### src/rtl/fft_iter_addr_gen.sv
// -----------------------------------------------------------------------------
// fft_iter_addr_gen
//
// Butterfly address generator for an iterative in-place radix-2 DIT FFT.
// Follows the FFT control unit and acts on its ADDR_RST / ADDR_EN / LAY_EN
// strobes. It tracks the layer index s and the butterfly index j. For
// butterfly (s,j) it produces the two data-RAM addresses and the twiddle-ROM
// index.
//
// Address mapping, with half = 2^s and k = j mod half:
//   ADDR_A  = j with a 0 bit inserted at bit position s
//   ADDR_B  = ADDR_A with that inserted bit set to 1 (ADDR_A + half)
//   TW_ADDR = k << (LAYERS-1-s)
//
// Every output is registered. Outputs are computed from the next-state j/s,
// so they change on the same edge as the indices.
//
// Ports
//   CLK        in   clock, rising edge
//   RST        in   synchronous active-high reset
//   EN         in   global clock enable; RST is the only thing it does not gate
//   ADDR_RST   in   clears j, s and LAY_OVF; has priority over the strobes
//   ADDR_EN    in   advance butterfly index j (wraps silently)
//   LAY_EN     in   advance layer index s (saturates at LAYERS-1)
//   ADDR_A     out  upper-wing data address
//   ADDR_B     out  lower-wing data address
//   TW_ADDR    out  twiddle ROM index
//   LAY_IDX    out  current layer s
//   BUT_IDX    out  current butterfly j
//   LAST_LAY   out  high while s == LAYERS-1
//   LAY_OVF    out  sticky; set by LAY_EN arriving on the last layer
//
// Optional feature, enabled by the macro FFT_ADDR_BITREV_LOAD_EN:
//   LOAD_EN    in   load strobe for the bit-reverse register
//   LOAD_IDX   in   natural-order sample index
//   LOAD_ADDR  out  registered bit-reversal of LOAD_IDX (0 after RST)
// When the macro is undefined, these ports and their logic are not present.
// -----------------------------------------------------------------------------
module fft_iter_addr_gen #(
  parameter int LAYERS      = 5,
  parameter int BUTTERFLYES = 16,
  parameter int LayWL       = 3,
  parameter int ButtWL      = 4
) (
  input  logic                CLK,
  input  logic                RST,
  input  logic                EN,
  input  logic                ADDR_RST,
  input  logic                ADDR_EN,
  input  logic                LAY_EN,
`ifdef FFT_ADDR_BITREV_LOAD_EN
  input  logic                LOAD_EN,
  input  logic [LAYERS-1:0]   LOAD_IDX,
  output logic [LAYERS-1:0]   LOAD_ADDR,
`endif
  output logic [LAYERS-1:0]   ADDR_A,
  output logic [LAYERS-1:0]   ADDR_B,
  output logic [LAYERS-2:0]   TW_ADDR,
  output logic [LayWL-1:0]    LAY_IDX,
  output logic [ButtWL-1:0]   BUT_IDX,
  output logic                LAST_LAY,
  output logic                LAY_OVF
);

  // Index state
  logic [ButtWL-1:0] j_q, j_d;
  logic [LayWL-1:0]  s_q, s_d;
  logic              ovf_q, ovf_d;

  // Registered outputs
  logic [LAYERS-1:0] addr_a_q, addr_a_d;
  logic [LAYERS-1:0] addr_b_q, addr_b_d;
  logic [LAYERS-2:0] tw_q, tw_d;
  logic              last_q, last_d;

  // ---------------------------------------------------------------------------
  // Next-state indices
  // ---------------------------------------------------------------------------
  // NOTE: every variable gets a default at the top of always_comb. Without a
  // value on every path, synthesis infers a latch.
  always_comb begin
    j_d   = j_q;
    s_d   = s_q;
    ovf_d = ovf_q;
    if (ADDR_RST) begin
      j_d   = '0;
      s_d   = '0;
      ovf_d = 1'b0;
    end else begin
      if (ADDR_EN) begin
        j_d = (j_q == ButtWL'(BUTTERFLYES - 1)) ? '0 : j_q + ButtWL'(1);
      end
      if (LAY_EN) begin
        if (s_q == LayWL'(LAYERS - 1)) begin
          ovf_d = 1'b1;
        end else begin
          s_d = s_q + LayWL'(1);
        end
      end
    end
  end

  // ---------------------------------------------------------------------------
  // Per-layer candidate addresses, built by bit insertion on j_d.
  // This relies on ButtWL == LAYERS-1, so j plus the inserted bit fills the
  // address width exactly.
  // ---------------------------------------------------------------------------
  logic [LAYERS-1:0] cand_a  [LAYERS];
  logic [LAYERS-1:0] cand_b  [LAYERS];
  logic [LAYERS-2:0] cand_tw [LAYERS];

  for (genvar gi = 0; gi < LAYERS; gi++) begin : g_lay
    if (gi == 0) begin : g_first
      // half = 1: adjacent pair, k is always 0
      assign cand_a[gi]  = {j_d, 1'b0};
      assign cand_b[gi]  = {j_d, 1'b1};
      assign cand_tw[gi] = '0;
    end else if (gi == LAYERS - 1) begin : g_last
      // g is always 0 and k == j; the twiddle index is not shifted
      assign cand_a[gi]  = {1'b0, j_d};
      assign cand_b[gi]  = {1'b1, j_d};
      assign cand_tw[gi] = j_d;
    end else begin : g_mid
      assign cand_a[gi]  = {j_d[ButtWL-1:gi], 1'b0, j_d[gi-1:0]};
      assign cand_b[gi]  = {j_d[ButtWL-1:gi], 1'b1, j_d[gi-1:0]};
      assign cand_tw[gi] = {j_d[gi-1:0], {(LAYERS-1-gi){1'b0}}};
    end
  end

  // Select by next layer. s_d never exceeds LAYERS-1.
  always_comb begin
    addr_a_d = cand_a[0];
    addr_b_d = cand_b[0];
    tw_d     = cand_tw[0];
    for (int i = 1; i < LAYERS; i++) begin
      if (s_d == LayWL'(i)) begin
        addr_a_d = cand_a[i];
        addr_b_d = cand_b[i];
        tw_d     = cand_tw[i];
      end
    end
    last_d = (s_d == LayWL'(LAYERS - 1));
  end

  // ---------------------------------------------------------------------------
  // State and output registers
  // ---------------------------------------------------------------------------
  // NOTE: sequential state is written with non-blocking assignments. All
  // registers then sample their inputs from before the edge, which removes any
  // dependence on evaluation order.
  always_ff @(posedge CLK) begin
    if (RST) begin
      j_q      <= '0;
      s_q      <= '0;
      ovf_q    <= 1'b0;
      addr_a_q <= '0;
      addr_b_q <= LAYERS'(1);
      tw_q     <= '0;
      last_q   <= 1'b0;
    end else if (EN) begin
      j_q      <= j_d;
      s_q      <= s_d;
      ovf_q    <= ovf_d;
      addr_a_q <= addr_a_d;
      addr_b_q <= addr_b_d;
      tw_q     <= tw_d;
      last_q   <= last_d;
    end
  end

  assign ADDR_A   = addr_a_q;
  assign ADDR_B   = addr_b_q;
  assign TW_ADDR  = tw_q;
  assign LAY_IDX  = s_q;
  assign BUT_IDX  = j_q;
  assign LAST_LAY = last_q;
  assign LAY_OVF  = ovf_q;

`ifdef FFT_ADDR_BITREV_LOAD_EN
  // Bit-reversed write address for loading natural-order input samples
  logic [LAYERS-1:0] load_addr_q, load_addr_d;

  always_comb begin
    load_addr_d = '0;
    for (int i = 0; i < LAYERS; i++) begin
      load_addr_d[i] = LOAD_IDX[LAYERS-1-i];
    end
  end

  always_ff @(posedge CLK) begin
    if (RST) begin
      load_addr_q <= '0;
    end else if (EN && LOAD_EN) begin
      load_addr_q <= load_addr_d;
    end
  end

  assign LOAD_ADDR = load_addr_q;
`endif

endmodule

### config.mk
export PLATFORM = asap7
export DESIGN_NAME = fft_iter_addr_gen
export DESIGN_NICKNAME = d
export VERILOG_FILES = /design/src/rtl/fft_iter_addr_gen.sv
export SDC_FILE = /design/constraint.sdc
export NUM_CORES = 1
export LEC_CHECK = 0
export ABC_AREA = 0
export BUFFER_PORTS_ARGS = -buffer_cell BUFx2_ASAP7_75t_R
export CORE_AREA = 1.2 1.2 11.5 7.6
export CORNER = BC
export DETAILED_ROUTE_END_ITERATION = 8
export DIE_AREA = 0 0 12.7 8.8
export GPL_TIMING_DRIVEN = 0
export PLACE_DENSITY = 0.55
export SETUP_SLACK_MARGIN = 5.0
export SLEW_MARGIN = 10
export SYNTH_ARGS = -nofsm -noshare
export SYNTH_HDL_FRONTEND = slang
export SYNTH_SLANG_ARGS = --single-unit
export TNS_END_PERCENT = 30
### constraint.sdc
# times in ps, capacitances in fF
create_clock -name CLK -period 170 [get_ports CLK]
set_input_delay 34 -clock CLK [delete_from_list [all_inputs] [get_ports CLK]]
set_output_delay 34 -clock CLK [all_outputs]
set_load 2 [all_outputs]
==> results of run 1 <==
[through the flow]
step           instance area, um^2  total power, mW   util
3_5_place_dp                  24.5            0.305  0.386
3_3_place_gp                  24.5            0.305  0.386
2_1_floorplan                 21.2            0.287      -
4_1_cts                       25.4            0.398  0.400
6_report                      25.6            0.397  0.404
5_1_grt                       25.6            0.410  0.404
[state kept, by name, indices dropped and copies added, names as in the netlist]
register	cells
TW_ADDR	4
ADDR_A	5
ADDR_B	5
LAST_LAY	1
BUT_IDX	4
LAY_IDX	3
LAY_OVF	1
[kinds of logic (layout without fill, tap and decap cells)]
| logic type | count (synthesis) | count (layout) |
|---|---|---|
| flip-flops | 23 | 23 |
| buffers and inverters | 42 | 79 |
| XOR/XNOR | 4 | 4 |
| AO/OA/AOI/OAI | 50 | 50 |
| AND/OR/NAND/NOR | 52 | 52 |
[cell type report]
class	instances	area share
multi-input combinational	106	0.470
sequential	23	0.263
timing repair buffer	33	0.0990
inverter	30	0.0540
tap	46	0.0523
buffer	12	0.0501
clock buffer	4	0.0114
[per-layer routing]
layer	global-route usage	wire, um	vias up
M7	0	0	-
M6	0	0	0
M5	0.00900	11	0
M4	0.0202	31	19
M3	0.0777	181	73
M2	0.143	232	844
M1	-	-	657
[worst paths after layout]
path                    from          to  slack (ps)  depth (start not counted)
setup / recovery  LAY_IDX[0]  TW_ADDR[3]          -2                          5
hold / removal           RST   ADDR_B[0]          17                          2
setup reg to reg  LAY_IDX[0]  TW_ADDR[3]          -2                          5
hold reg to reg    ADDR_B[3]   ADDR_B[3]          43                          1
[cells in the final DEF, fill, tap and decap left out, types with 4 or more instances in the layout]
| cell type | Yosys | routed |
|---|---|---|
| BUFx2_ASAP7_75t_R | 6 | 38 |
| DFFHQNx1_ASAP7_75t_R | 23 | 20 |
| OR3x1_ASAP7_75t_R | 10 | 9 |
| INVx1_ASAP7_75t_R | 28 | 25 |
| AND2x2_ASAP7_75t_R | 4 | 4 |
| AOI21x1_ASAP7_75t_R | 4 | 4 |
| AND3x1_ASAP7_75t_R | 5 | 5 |
| OR4x1_ASAP7_75t_R | 5 | 5 |
| OAI21x1_ASAP7_75t_R | 6 | 6 |
| AOI221x1_ASAP7_75t_R | 4 | 4 |
| INVx2_ASAP7_75t_R | 2 | 5 |
| OA211x2_ASAP7_75t_R | 4 | 4 |
| NOR2x1_ASAP7_75t_R | 7 | 7 |
| NAND2x1_ASAP7_75t_R | 8 | 7 |
| BUFx3_ASAP7_75t_R | 4 | 6 |
| AO21x1_ASAP7_75t_R | 7 | 6 |
| OA21x2_ASAP7_75t_R | 17 | 17 |
[what timing repair did]
action,CTS,global route
resized for setup,4,5
setup buffers,4,1
pin swaps,20,7
endpoints found under the setup margin,13,16
gates cloned,1,0
[where the power goes]
group	leakage, nW	switching, mW	internal, mW
combinational	12.9	0.0474	0.0381
sequential	3.86	0.00487	0.210
clock	0.174	0.0646	0.0317
==> results.txt, run 1 <==
The critical path's largest stage delay came out at between 50 and 60 ps. The number of warning messages in the yosys log is 1. The total clock buffers created by CTS is 3. For the final database, setup skew stands at 3.16 ps.

DFFHQNx1_ASAP7_75t_R takes more of the synthesized area than any other cell. The total detailed-routing wirelength is between 400 and 500 um. The register bit total from synthesis came out at 23. The clock transition at the registers of the reported paths is 30 ps. The estimated wirelength of the detail-placed design is 341 um.

The data arrival time of the critical path is 199 ps. The count of placed standard cells in the final layout, fillers left out came out at 254. Entering global routing, the biggest net connects 13 pins. The basic-gate share of the synthesized area counting and, or, nand and nor cells came out at 0.241. The later pin in the worst-skew pair is clocked with a latency of 37 ps. The final net count is 215. The final antenna diode count came out at 0.

The adder-cell area share of the yosys netlist is 0. The instance count after placement with tap cells included is 244. The number of global-route vias before repair is roughly 1.5k. The average footprint of a synthesized cell is 0.123 um^2. The starting utilization of the core area came out at 0.331. The initialized floorplan defines 23 standard-cell rows.

For this run, the total global-route usage over all layers was measured as 0.0511. By instance count, the leading cell after synthesis is INVx1_ASAP7_75t_R. The proportion of synthesized flip-flops having asynchronous set or reset is 0. The quantity of I/O buffers inserted on ports came out at 27. Before antenna repair, the detailed router went through 2 iterations. The worst setup path is captured at a flip-flop. The tool flagged a number of max-cap violations equal to 0.

In this run the worst path has a maximum fanout of 4. The first-pass GRT wire length came out at 734 um. The maximum achievable frequency came out at a little under 6 GHz. The relative area change from synthesis to final layout came out at 22.3%. The average vias per placed instance came out at 6.27.

The slew at the pin with the worst max-slew slack came out at 47.3 ps. The count of antenna-violating nets left after detailed routing came out at 0. Among all flip-flop cells after synthesis, the most frequent one is DFFHQNx1_ASAP7_75t_R.

The signal on the critical path passes through BUFx2 > OR3x1 > AO21x1 > OA221x2 > AOI221x1. TritonCTS built the clock tree. The die area is 112 um^2.

The area of the mapped netlist came out at 21.0 um^2. The max-slew violation total from the final report came to 0. Ranked by instance count, the synthesized netlist is headed by 28 x INVx1_ASAP7_75t_R, 23 x DFFHQNx1_ASAP7_75t_R, 17 x OA21x2_ASAP7_75t_R, 10 x OR3x1_ASAP7_75t_R, 8 x NAND2x1_ASAP7_75t_R. The die extent in y came out at 8.80 um. Of the cells placed in the final design, the portion with a size suffix greater than 1 is 0.452. The gate family responsible for the most delay along the worst path is compound AO/OA/AOI/OAI gates. The quantity of hold-fixing buffers added after cts came out at 0. The level count of the clock H-tree came out at 1.

In this run, distinct cell masters in the synthesized netlist total 33. The top-area cell type share of the netlist area is 0.320. The worst hold path class is in2reg.

The setup TNS is -4.26 ps. The synthesized-area fraction occupied by ao, oa, aoi and oai cells is 0.294. The sort of element at the start of the critical path is a flip-flop. 29 I/O pins were placed. The final reports fail on setup timing. The worst hold-check slack is 16.7 ps.

The count of endpoints failing hold in the final timing report is 0. The die extent in x is 12.7 um. The total congestion overflow came out at 0.

The power density over cell area is between 15000 and 20000 mW/mm^2. The number of clock sinks is 23. The count of final setup violators is 3. The final critical delay including setup and external delays is 172 ps. The combinational family with the most area after synthesis is compound AO/OA/AOI/OAI gates. Setup repair after global routing could not meet its margin everywhere. The tree is rooted in a BUFx2_ASAP7_75t_R. The wire length per cell came out at ~1.8 um. Of the total synthesized cell area, the portion taken by XOR and XNOR cells is 0.0313. The leakage component of the power came out at around 17 nW. The normalized max-slew margin came out at 0.852. The final worst setup slack is -1.82 ps.

The worst-case IR drop observed on VDD is 4800 uV. The run finished, with violations left. At the worst endpoint, the required time is 197 ps. The overall via count from detail_route came out at 1593. The sequential cell area is 6.75 um^2. The sequential element share of the synthesized area is 0.320. Counting every instance in the synthesized netlist gives between 150 and 200. The number of remaining DRC errors is 0. The floorplan step defined a core boundary enclosing 63.4 um^2.

At the end of routability-driven placement, the weighted congestion stood at 0.535. The number of nets in the synthesized netlist is 177. The number of fillers in the final layout is 348. The cell with the largest stage delay on the worst path is DFFHQNx2_ASAP7_75t_R. The critical path is of the reg2reg type. The total buffers and inverters traversed by the critical path is 1. The largest buffer count on any clock path is 2. The multi-input combinational cells in the finished layout cover a total of 12.0 um^2. In the finished design, the share of the clock period the worst path needs comes to 1.01. OpenSTA, run right after detailed placement, puts the worst setup slack at -7.59 ps. Ranked by total cell area, the synthesized netlist is headed by DFFHQNx1_ASAP7_75t_R 32%, OA21x2_ASAP7_75t_R 8.3%, INVx1_ASAP7_75t_R 5.8%. The number of DRC markers in iteration 0 came out at 51.
No activity file was read; power rests on OpenSTA's default activity.
==> run 2: changes to the inputs <==
--- a/config.mk
+++ b/config.mk
@@ -9,10 +9,12 @@
 export BUFFER_PORTS_ARGS = -buffer_cell BUFx2_ASAP7_75t_R
 export CORE_AREA = 1.2 1.2 11.5 7.6
 export CORNER = BC
+export CTS_CLUSTER_DIAMETER = 15
 export DETAILED_ROUTE_END_ITERATION = 8
 export DIE_AREA = 0 0 12.7 8.8
 export GPL_TIMING_DRIVEN = 0
 export PLACE_DENSITY = 0.55
+export REMOVE_ABC_BUFFERS = 1
 export SETUP_SLACK_MARGIN = 5.0
 export SLEW_MARGIN = 10
 export SYNTH_ARGS = -nofsm -noshare
==> run 2 against run 1 <==
Routed wire length is 3.1% lower. Critical endpoint is now ADDR_B[1]. Clock skew up 0.37 ps. The run still ends with setup timing unresolved. Non-clock buffer count is 2 lower. Utilization down 0.092 points. Worst setup slack worse by 6.0 ps. Die area unchanged. Clock power is 35% higher. Sequential power hardly changed.
==> results.txt, run 2 (synthesis results as in run 1) <==
The count of TritonRoute iterations in the first routing pass came out at 2 (unchanged). The leakage component of the power came out at 17.3 nW (+2.1%). The leading cell type in the layout, fill and taps excluded is BUFx2_ASAP7_75t_R. The count of antenna-violating nets left after detailed routing is 0 (unchanged).

The die extent in y was 8.80 um (unchanged). TritonCTS built the clock tree. The maximum number of pins on one net before global-route repair came to 24 (+11). The first-pass GRT wire length came to 718 um (-2.2%). The max-slew violation total from the final report is 0 (unchanged). The wire length per cell came out at 1.75 um (-2.3%). The die extent in x was 12.7 um (unchanged). The maximum fanout count along the critical path came out at 6 (+2).

The critical path goes through BUFx6f > NAND2x2 > OR2x6 > OA21x2 > OR4x1 > NAND3x1. The clock transition at the registers of the reported paths is 31 ps (+2 ps). The overall via count from detail_route came out at 1665 (+4.5%). The normalized max-slew margin is 0.756 (-0.0968). The total power draw is 0.428 mW (+7.7%).

The relative area change from synthesis to final layout is 22.0%. The critical path's largest stage delay came out at 58 ps (+4 ps). The checks that failed: setup timing. The final critical-path share of the clock period is 1.05 (+0.0354). The starting utilization of the core area came out at 0.331 (unchanged). The slew at the pin with the worst max-slew slack came out at 78.2 ps (+31.0 ps). The final critical delay including setup and external delays is 178 ps (+6.02 ps). The endpoint class of the critical path is a flip-flop. The run finished, with violations left. The quantity of I/O buffers inserted on ports is 28 (+3.7%). The largest clock skew in the final design came to 3.53 ps (+0.375 ps). STA classifies the critical path startpoint as a flip-flop.

The level count of the clock H-tree is 1 (unchanged). The min-delay analysis places its worst path in the category in2reg. The largest buffer count on any clock path came out at 2 (unchanged).

The count of final setup violators is 8 (+5). The fraction of final layout cells sized beyond drive strength 1 came out at 0.456 (+0.00439). The kind of critical path is reg2reg.

The count of endpoints failing hold in the final timing report was 0 (unchanged). The number of standard-cell rows in the floorplan is 23 (unchanged). The worst endpoint required time is 196 ps (about the same). The total clock buffers created by CTS came to 3 (unchanged). The average vias per placed instance is 6.61 (+5.3%). The number of top-level pins came out at 29 (unchanged).

The total detailed-routing wirelength was 442 um (-3.1%). The maximum achievable frequency is 5.62 GHz (-3.4%). The total congestion overflow is 0 (unchanged). The final net count is 213 (-0.93%).

The number of remaining DRC errors is 0 (unchanged). The standard cell core area is 63.4 um^2 (unchanged). Setup repair after global routing could not meet its margin everywhere. The power density over cell area is 16700 mW/mm^2 (+7.9%). The number of global-route vias before repair is 1458 (-1.1%). The data arrival time of the critical path is 204 ps (+5 ps). The max-cap violation count is 0 (unchanged). The number of clock sinks is 23 (unchanged). The number of DRC markers in iteration 0 came out at 33 (-35%). The library cell used as clock root buffer is BUFx2_ASAP7_75t_R. The top cell types in the final layout, fill and taps aside, are 28 x BUFx2_ASAP7_75t_R, 25 x INVx1_ASAP7_75t_R, 20 x DFFHQNx1_ASAP7_75t_R. The die area came out at 112 um^2 (unchanged).

The final antenna diode count is 0 (unchanged). The final design utilization came to 0.403 (-0.000920). The clock latency of the later-clocked register in the worst-skew pair came out at 37 ps (about the same). The total global-route track usage is 0.0483 (-0.00275). The estimated wirelength of the detail-placed design is 307 um (-9.9%). The weighted congestion at the end of routability-driven global placement came to 0.534 (-0.21%). The final worst setup slack is -7.84 ps (-6.02 ps). The maximum vdd drop was 6350 uV (+33%).

The slowest stage of the critical path belongs to the cell DFFHQNx2_ASAP7_75t_R.
run 2: cell types whose count changed in the layout (fill, tap and decap cells not counted):
cell | before | now
BUFx12f_ASAP7_75t_R | 1 | 0
NOR2x1_ASAP7_75t_R | 7 | 6
INVx3_ASAP7_75t_R | 0 | 1
AO21x1_ASAP7_75t_R | 6 | 5
BUFx3_ASAP7_75t_R | 6 | 16
BUFx6f_ASAP7_75t_R | 3 | 2
NOR2x2_ASAP7_75t_R | 0 | 1
BUFx4f_ASAP7_75t_R | 1 | 0
BUFx2_ASAP7_75t_R | 38 | 28
AO21x2_ASAP7_75t_R | 1 | 2
INVx2_ASAP7_75t_R | 5 | 4
BUFx12_ASAP7_75t_R | 0 | 1
run 2: worst paths after layout:
kind	startpoint	endpoint	slack (ps)	cells past startpoint
max	LAY_IDX[0]	ADDR_B[1]	-8	6
min	RST	ADDR_A[4]	19	2
max reg2reg	LAY_IDX[0]	ADDR_B[1]	-8	6
min reg2reg	ADDR_A[3]	ADDR_A[3]	43	1
run 2: stage by stage:
step	instance area [um^2]	setup WS (ps)	hold slack (ps)	setup TNS, ps	std cells
after detailed placement	23.3	-82.2	41.2	-746	233
after global placement	23.3	-83.5	41.7	-766	233
after global routing	25.6	-13.1	18.7	-103	252
after CTS	24.7	-8.86	19.4	-35.6	245
after floorplan	19.9	-25.3	28.7	-67.0	159
final	25.6	-7.84	19.1	-49.3	252
run 2: layer usage:
layer / routed length [um] / GRT usage
M7: 0 / 0
M6: 0 / 0
M5: 12 / 0.00975
M4: 37 / 0.0212
M3: 177 / 0.0774
M2: 215 / 0.128
run 2: worst max-delay path: cells and delay by family, from the launching register on:
family	cells	cell delay, ps
buf+inv	1	19
compound gates	1	17
flops	1	58
simple gates	4	73
run 2: cell type report:
cell class	instances	area (um^2)
fill	328	37.8
inverter	30	1.40
multi-input combinational	106	12.1
tap	46	1.34
sequential	23	6.75
clock buffer	4	0.452
timing repair buffer	43	3.51
run 2: what timing repair did:
item                                   4_1_cts  5_1_grt
hold buffers                                 0        0
endpoints found under the hold margin        0        0
setup endpoints to repair                   21       21
gates cloned                                 0        0
resized for setup                           11        6
setup buffers                                8        7
pin swaps                                    7       15
run 2: power by group:
part | switching [mW] | internal (mW) | total (mW)
logic | 0.0467 | 0.0358 | 0.0825
clock network | 0.0660 | 0.0641 | 0.130
registers | 0.00485 | 0.210 | 0.215
==> run 3: changes to the inputs <==
--- a/config.mk
+++ b/config.mk
@@ -13,7 +13,7 @@
 export DETAILED_ROUTE_END_ITERATION = 8
 export DIE_AREA = 0 0 12.7 8.8
 export GPL_TIMING_DRIVEN = 0
-export PLACE_DENSITY = 0.55
+export PLACE_DENSITY = 0.54
 export REMOVE_ABC_BUFFERS = 1
 export SETUP_SLACK_MARGIN = 5.0
 export SLEW_MARGIN = 10
==> run 3 against run 2 <==
The flow still finishes with violations (setup timing). First-iteration DRC count down 27%. Routed wire length down 0.68%. Worst setup slack better by 1.3 ps. Register-to-register slack about the same. Sequential cell count unchanged. Sequential share of layout area up 0.52 points. Sequential power about the same. Critical path type unchanged. Largest power group unchanged.
==> results.txt, run 3 (synthesis results as in run 1) <==
The flow ran to the end, but the final reports show violations. The final reports fail on setup timing. The final design utilization came out at 0.396 (-0.00782).

The count of placed standard cells in the final layout, fillers left out is 247 (-2.0%). The worst setup path is launched from a flip-flop. The maximum vdd drop is 5330 uV (-16%). The endpoint class of the critical path is a flip-flop.

The area growth from synthesis to layout is 19.6%. The worst hold-check slack is 20.2 ps (+1.17 ps). The number of remaining DRC errors came to 0 (unchanged). After global routing, the most crowded layer is M2. The multi-input logic area came out at 12.0 um^2 (-0.72%). The power density over cell area came out at 17000 mW/mm^2 (+1.6%). The count of endpoints failing hold in the final timing report came out at 0 (unchanged).

The sequential cell area came to 6.75 um^2 (unchanged). The die extent in x is 12.7 um (unchanged). The max-cap violation count came to 0 (unchanged). The starting utilization of the core area came out at 0.331 (unchanged).

The total global-route track usage came out at 0.0498 (+0.00145). The number of fillers in the final layout came out at 328 (unchanged). The number of top-level pins is 29 (unchanged). The final net count came out at 208 (-2.3%).

The weighted congestion at the end of routability-driven global placement came out at 0.534 (unchanged). The final worst setup slack came out at -6.55 ps (+1.29 ps). The worst endpoint required time came out at 195 ps (about the same).

The maximum fanout count along the critical path is 6 (unchanged). The data arrival time of the critical path came out at 201 ps (-3 ps). The number of clock sinks is 23 (unchanged). The final critical-path share of the clock period came out at 1.04 (-0.00759). The max-slew violation total from the final report was 0 (unchanged). The normalized max-slew margin was 0.747 (-0.00875). The final antenna diode count came out at 0 (unchanged).

The wire length on M4 came out at 31 um (-16%). The routed length on M2 came out at 218 um (+1.4%). The instance count after placement with tap cells included came out at 233 (unchanged). The slew at the pin with the worst max-slew slack was 81.0 ps (+2.80 ps).

The total power draw is 0.426 mW (-0.41%). The die extent in y was 8.80 um (unchanged). The estimated wirelength of the detail-placed design came to 311 um (+1.3%).

The total congestion overflow came out at 0 (unchanged). The M3 usage is 0.0835 (+0.00613). The fraction of final layout cells sized beyond drive strength 1 is 0.438 (-0.0185). The critical path in this run is classified as reg2reg. The wire length on M3 came out at 177 um (unchanged). The average vias per placed instance was 6.36 (-3.7%).

The count of final setup violators came out at 8 (unchanged). The M4 layer usage reported by global route is 0.0202 (-0.00106). The die area was 112 um^2 (unchanged). The library cell used as clock root buffer is BUFx2_ASAP7_75t_R. The largest clock skew in the final design came to 3.60 ps (+0.0664 ps). The maximum achievable frequency is 5.66 GHz (+0.73%). The clock latency of the later-clocked register in the worst-skew pair came out at 36 ps (about the same). The leakage component of the power is 16.4 nW (-4.9%). The global-route M2 utilization came out at 0.129 (+0.000674). The level count of the clock H-tree is 1 (unchanged). The top cell types in the final layout, fill and taps aside, are 29 x BUFx2_ASAP7_75t_R, 26 x INVx1_ASAP7_75t_R, 20 x DFFHQNx1_ASAP7_75t_R. The final critical delay including setup and external delays was 177 ps (-1.29 ps).

The count of TritonRoute iterations in the first routing pass is 2 (unchanged). The number of global-route vias before repair is 1463 (+0.34%). The library cell used most frequently in the layout, excluding fill and tap cells, is BUFx2_ASAP7_75t_R. The clock tree from TritonCTS is built. The standard cell core area was 63.4 um^2 (unchanged). The quantity of hold-fixing buffers added after cts is 0 (unchanged). The first-pass GRT wire length is 726 um (+1.1%). The wire length per cell came out at 1.78 um (+1.3%).

The number of DRC markers in iteration 0 was 24 (-27%). The total detailed-routing wirelength is 439 um (-0.68%). The count of antenna-violating nets left after detailed routing is 0 (unchanged). The maximum number of pins on one net before global-route repair is 24 (unchanged).

The overall via count from detail_route came out at 1572 (-5.6%). Setup repair after global routing could not meet its margin everywhere. In this run the worst hold path is classified as in2reg. The largest buffer count on any clock path came out at 2 (unchanged). The clock transition at the registers of the reported paths was 31 ps (about the same).

The number of standard-cell rows in the floorplan came out at 23 (unchanged). The total clock buffers created by CTS is 3 (unchanged). The quantity of I/O buffers inserted on ports came out at 28 (unchanged).
[run 3: cell count changes in the layout (fill, tap and decap cells not counted)]
cell and change:
AO21x1_ASAP7_75t_R +1, AO21x2_ASAP7_75t_R -1, BUFx2_ASAP7_75t_R +1, BUFx3_ASAP7_75t_R -7
BUFx6f_ASAP7_75t_R +1, INVx1_ASAP7_75t_R +1, INVx2_ASAP7_75t_R -1, OR2x2_ASAP7_75t_R +1
OR2x6_ASAP7_75t_R -1, OR3x1_ASAP7_75t_R -1, OR3x2_ASAP7_75t_R +1
[run 3: final timing paths]
| check | startpoint | endpoint | slack [ps] | cells past startpoint |
|---|---|---|---|---|
| min | RST | ADDR_A[4] | 20 | 2 |
| max | LAY_IDX[0] | TW_ADDR[3] | -7 | 5 |
| min reg2reg | ADDR_A[3] | ADDR_A[3] | 43 | 1 |
| max reg2reg | LAY_IDX[0] | TW_ADDR[3] | -7 | 5 |
[run 3: stage by stage]
stage / setup WS (ps) / cell area (um^2) / TNS, ps
2_1_floorplan: -25.3 / 19.9 / -67.0
3_3_place_gp: -83.2 / 23.3 / -764
6_report: -6.55 / 25.1 / -36.4
3_5_place_dp: -84.4 / 23.3 / -767
4_1_cts: -8.48 / 24.7 / -40.8
5_1_grt: -12.7 / 25.1 / -93.3
[run 3: layout make-up]
| cell class | count | area share |
|---|---|---|
| tap | 46 | 0.0535 |
| inverter | 30 | 0.0552 |
| multi-input combinational | 106 | 0.480 |
| timing repair buffer | 38 | 0.124 |
| sequential | 23 | 0.269 |
| clock buffer | 4 | 0.0180 |
[run 3: critical path, cell delays in order (launching register included)]
cell and delay (ps):
DFFHQNx2_ASAP7_75t_R 57, INVx1_ASAP7_75t_R 19, OR3x1_ASAP7_75t_R 23, AO21x1_ASAP7_75t_R 23
OA221x2_ASAP7_75t_R 31, AOI221x1_ASAP7_75t_R 11
[run 3: routing by layer]
layer / vias up / share of wire
M1: 644 / -
M2: 838 / 0.50
M3: 72 / 0.40
M4: 18 / 0.071
M5: 0 / 0.023
M6: 0 / 0
M7: - / 0
[run 3: repair_timing]
action	in CTS	in global routing
setup endpoints to repair	21	21
setup buffers	7	3
pin swaps	12	8
gates resized for setup	11	3
[run 3: power by group]
part | total [mW] | switching (mW) | internal (mW) | leakage, nW
sequential | 0.215 | 0.00459 | 0.210 | 3.87
clock | 0.130 | 0.0657 | 0.0641 | 0.359
combinational | 0.0813 | 0.0464 | 0.0349 | 12.2
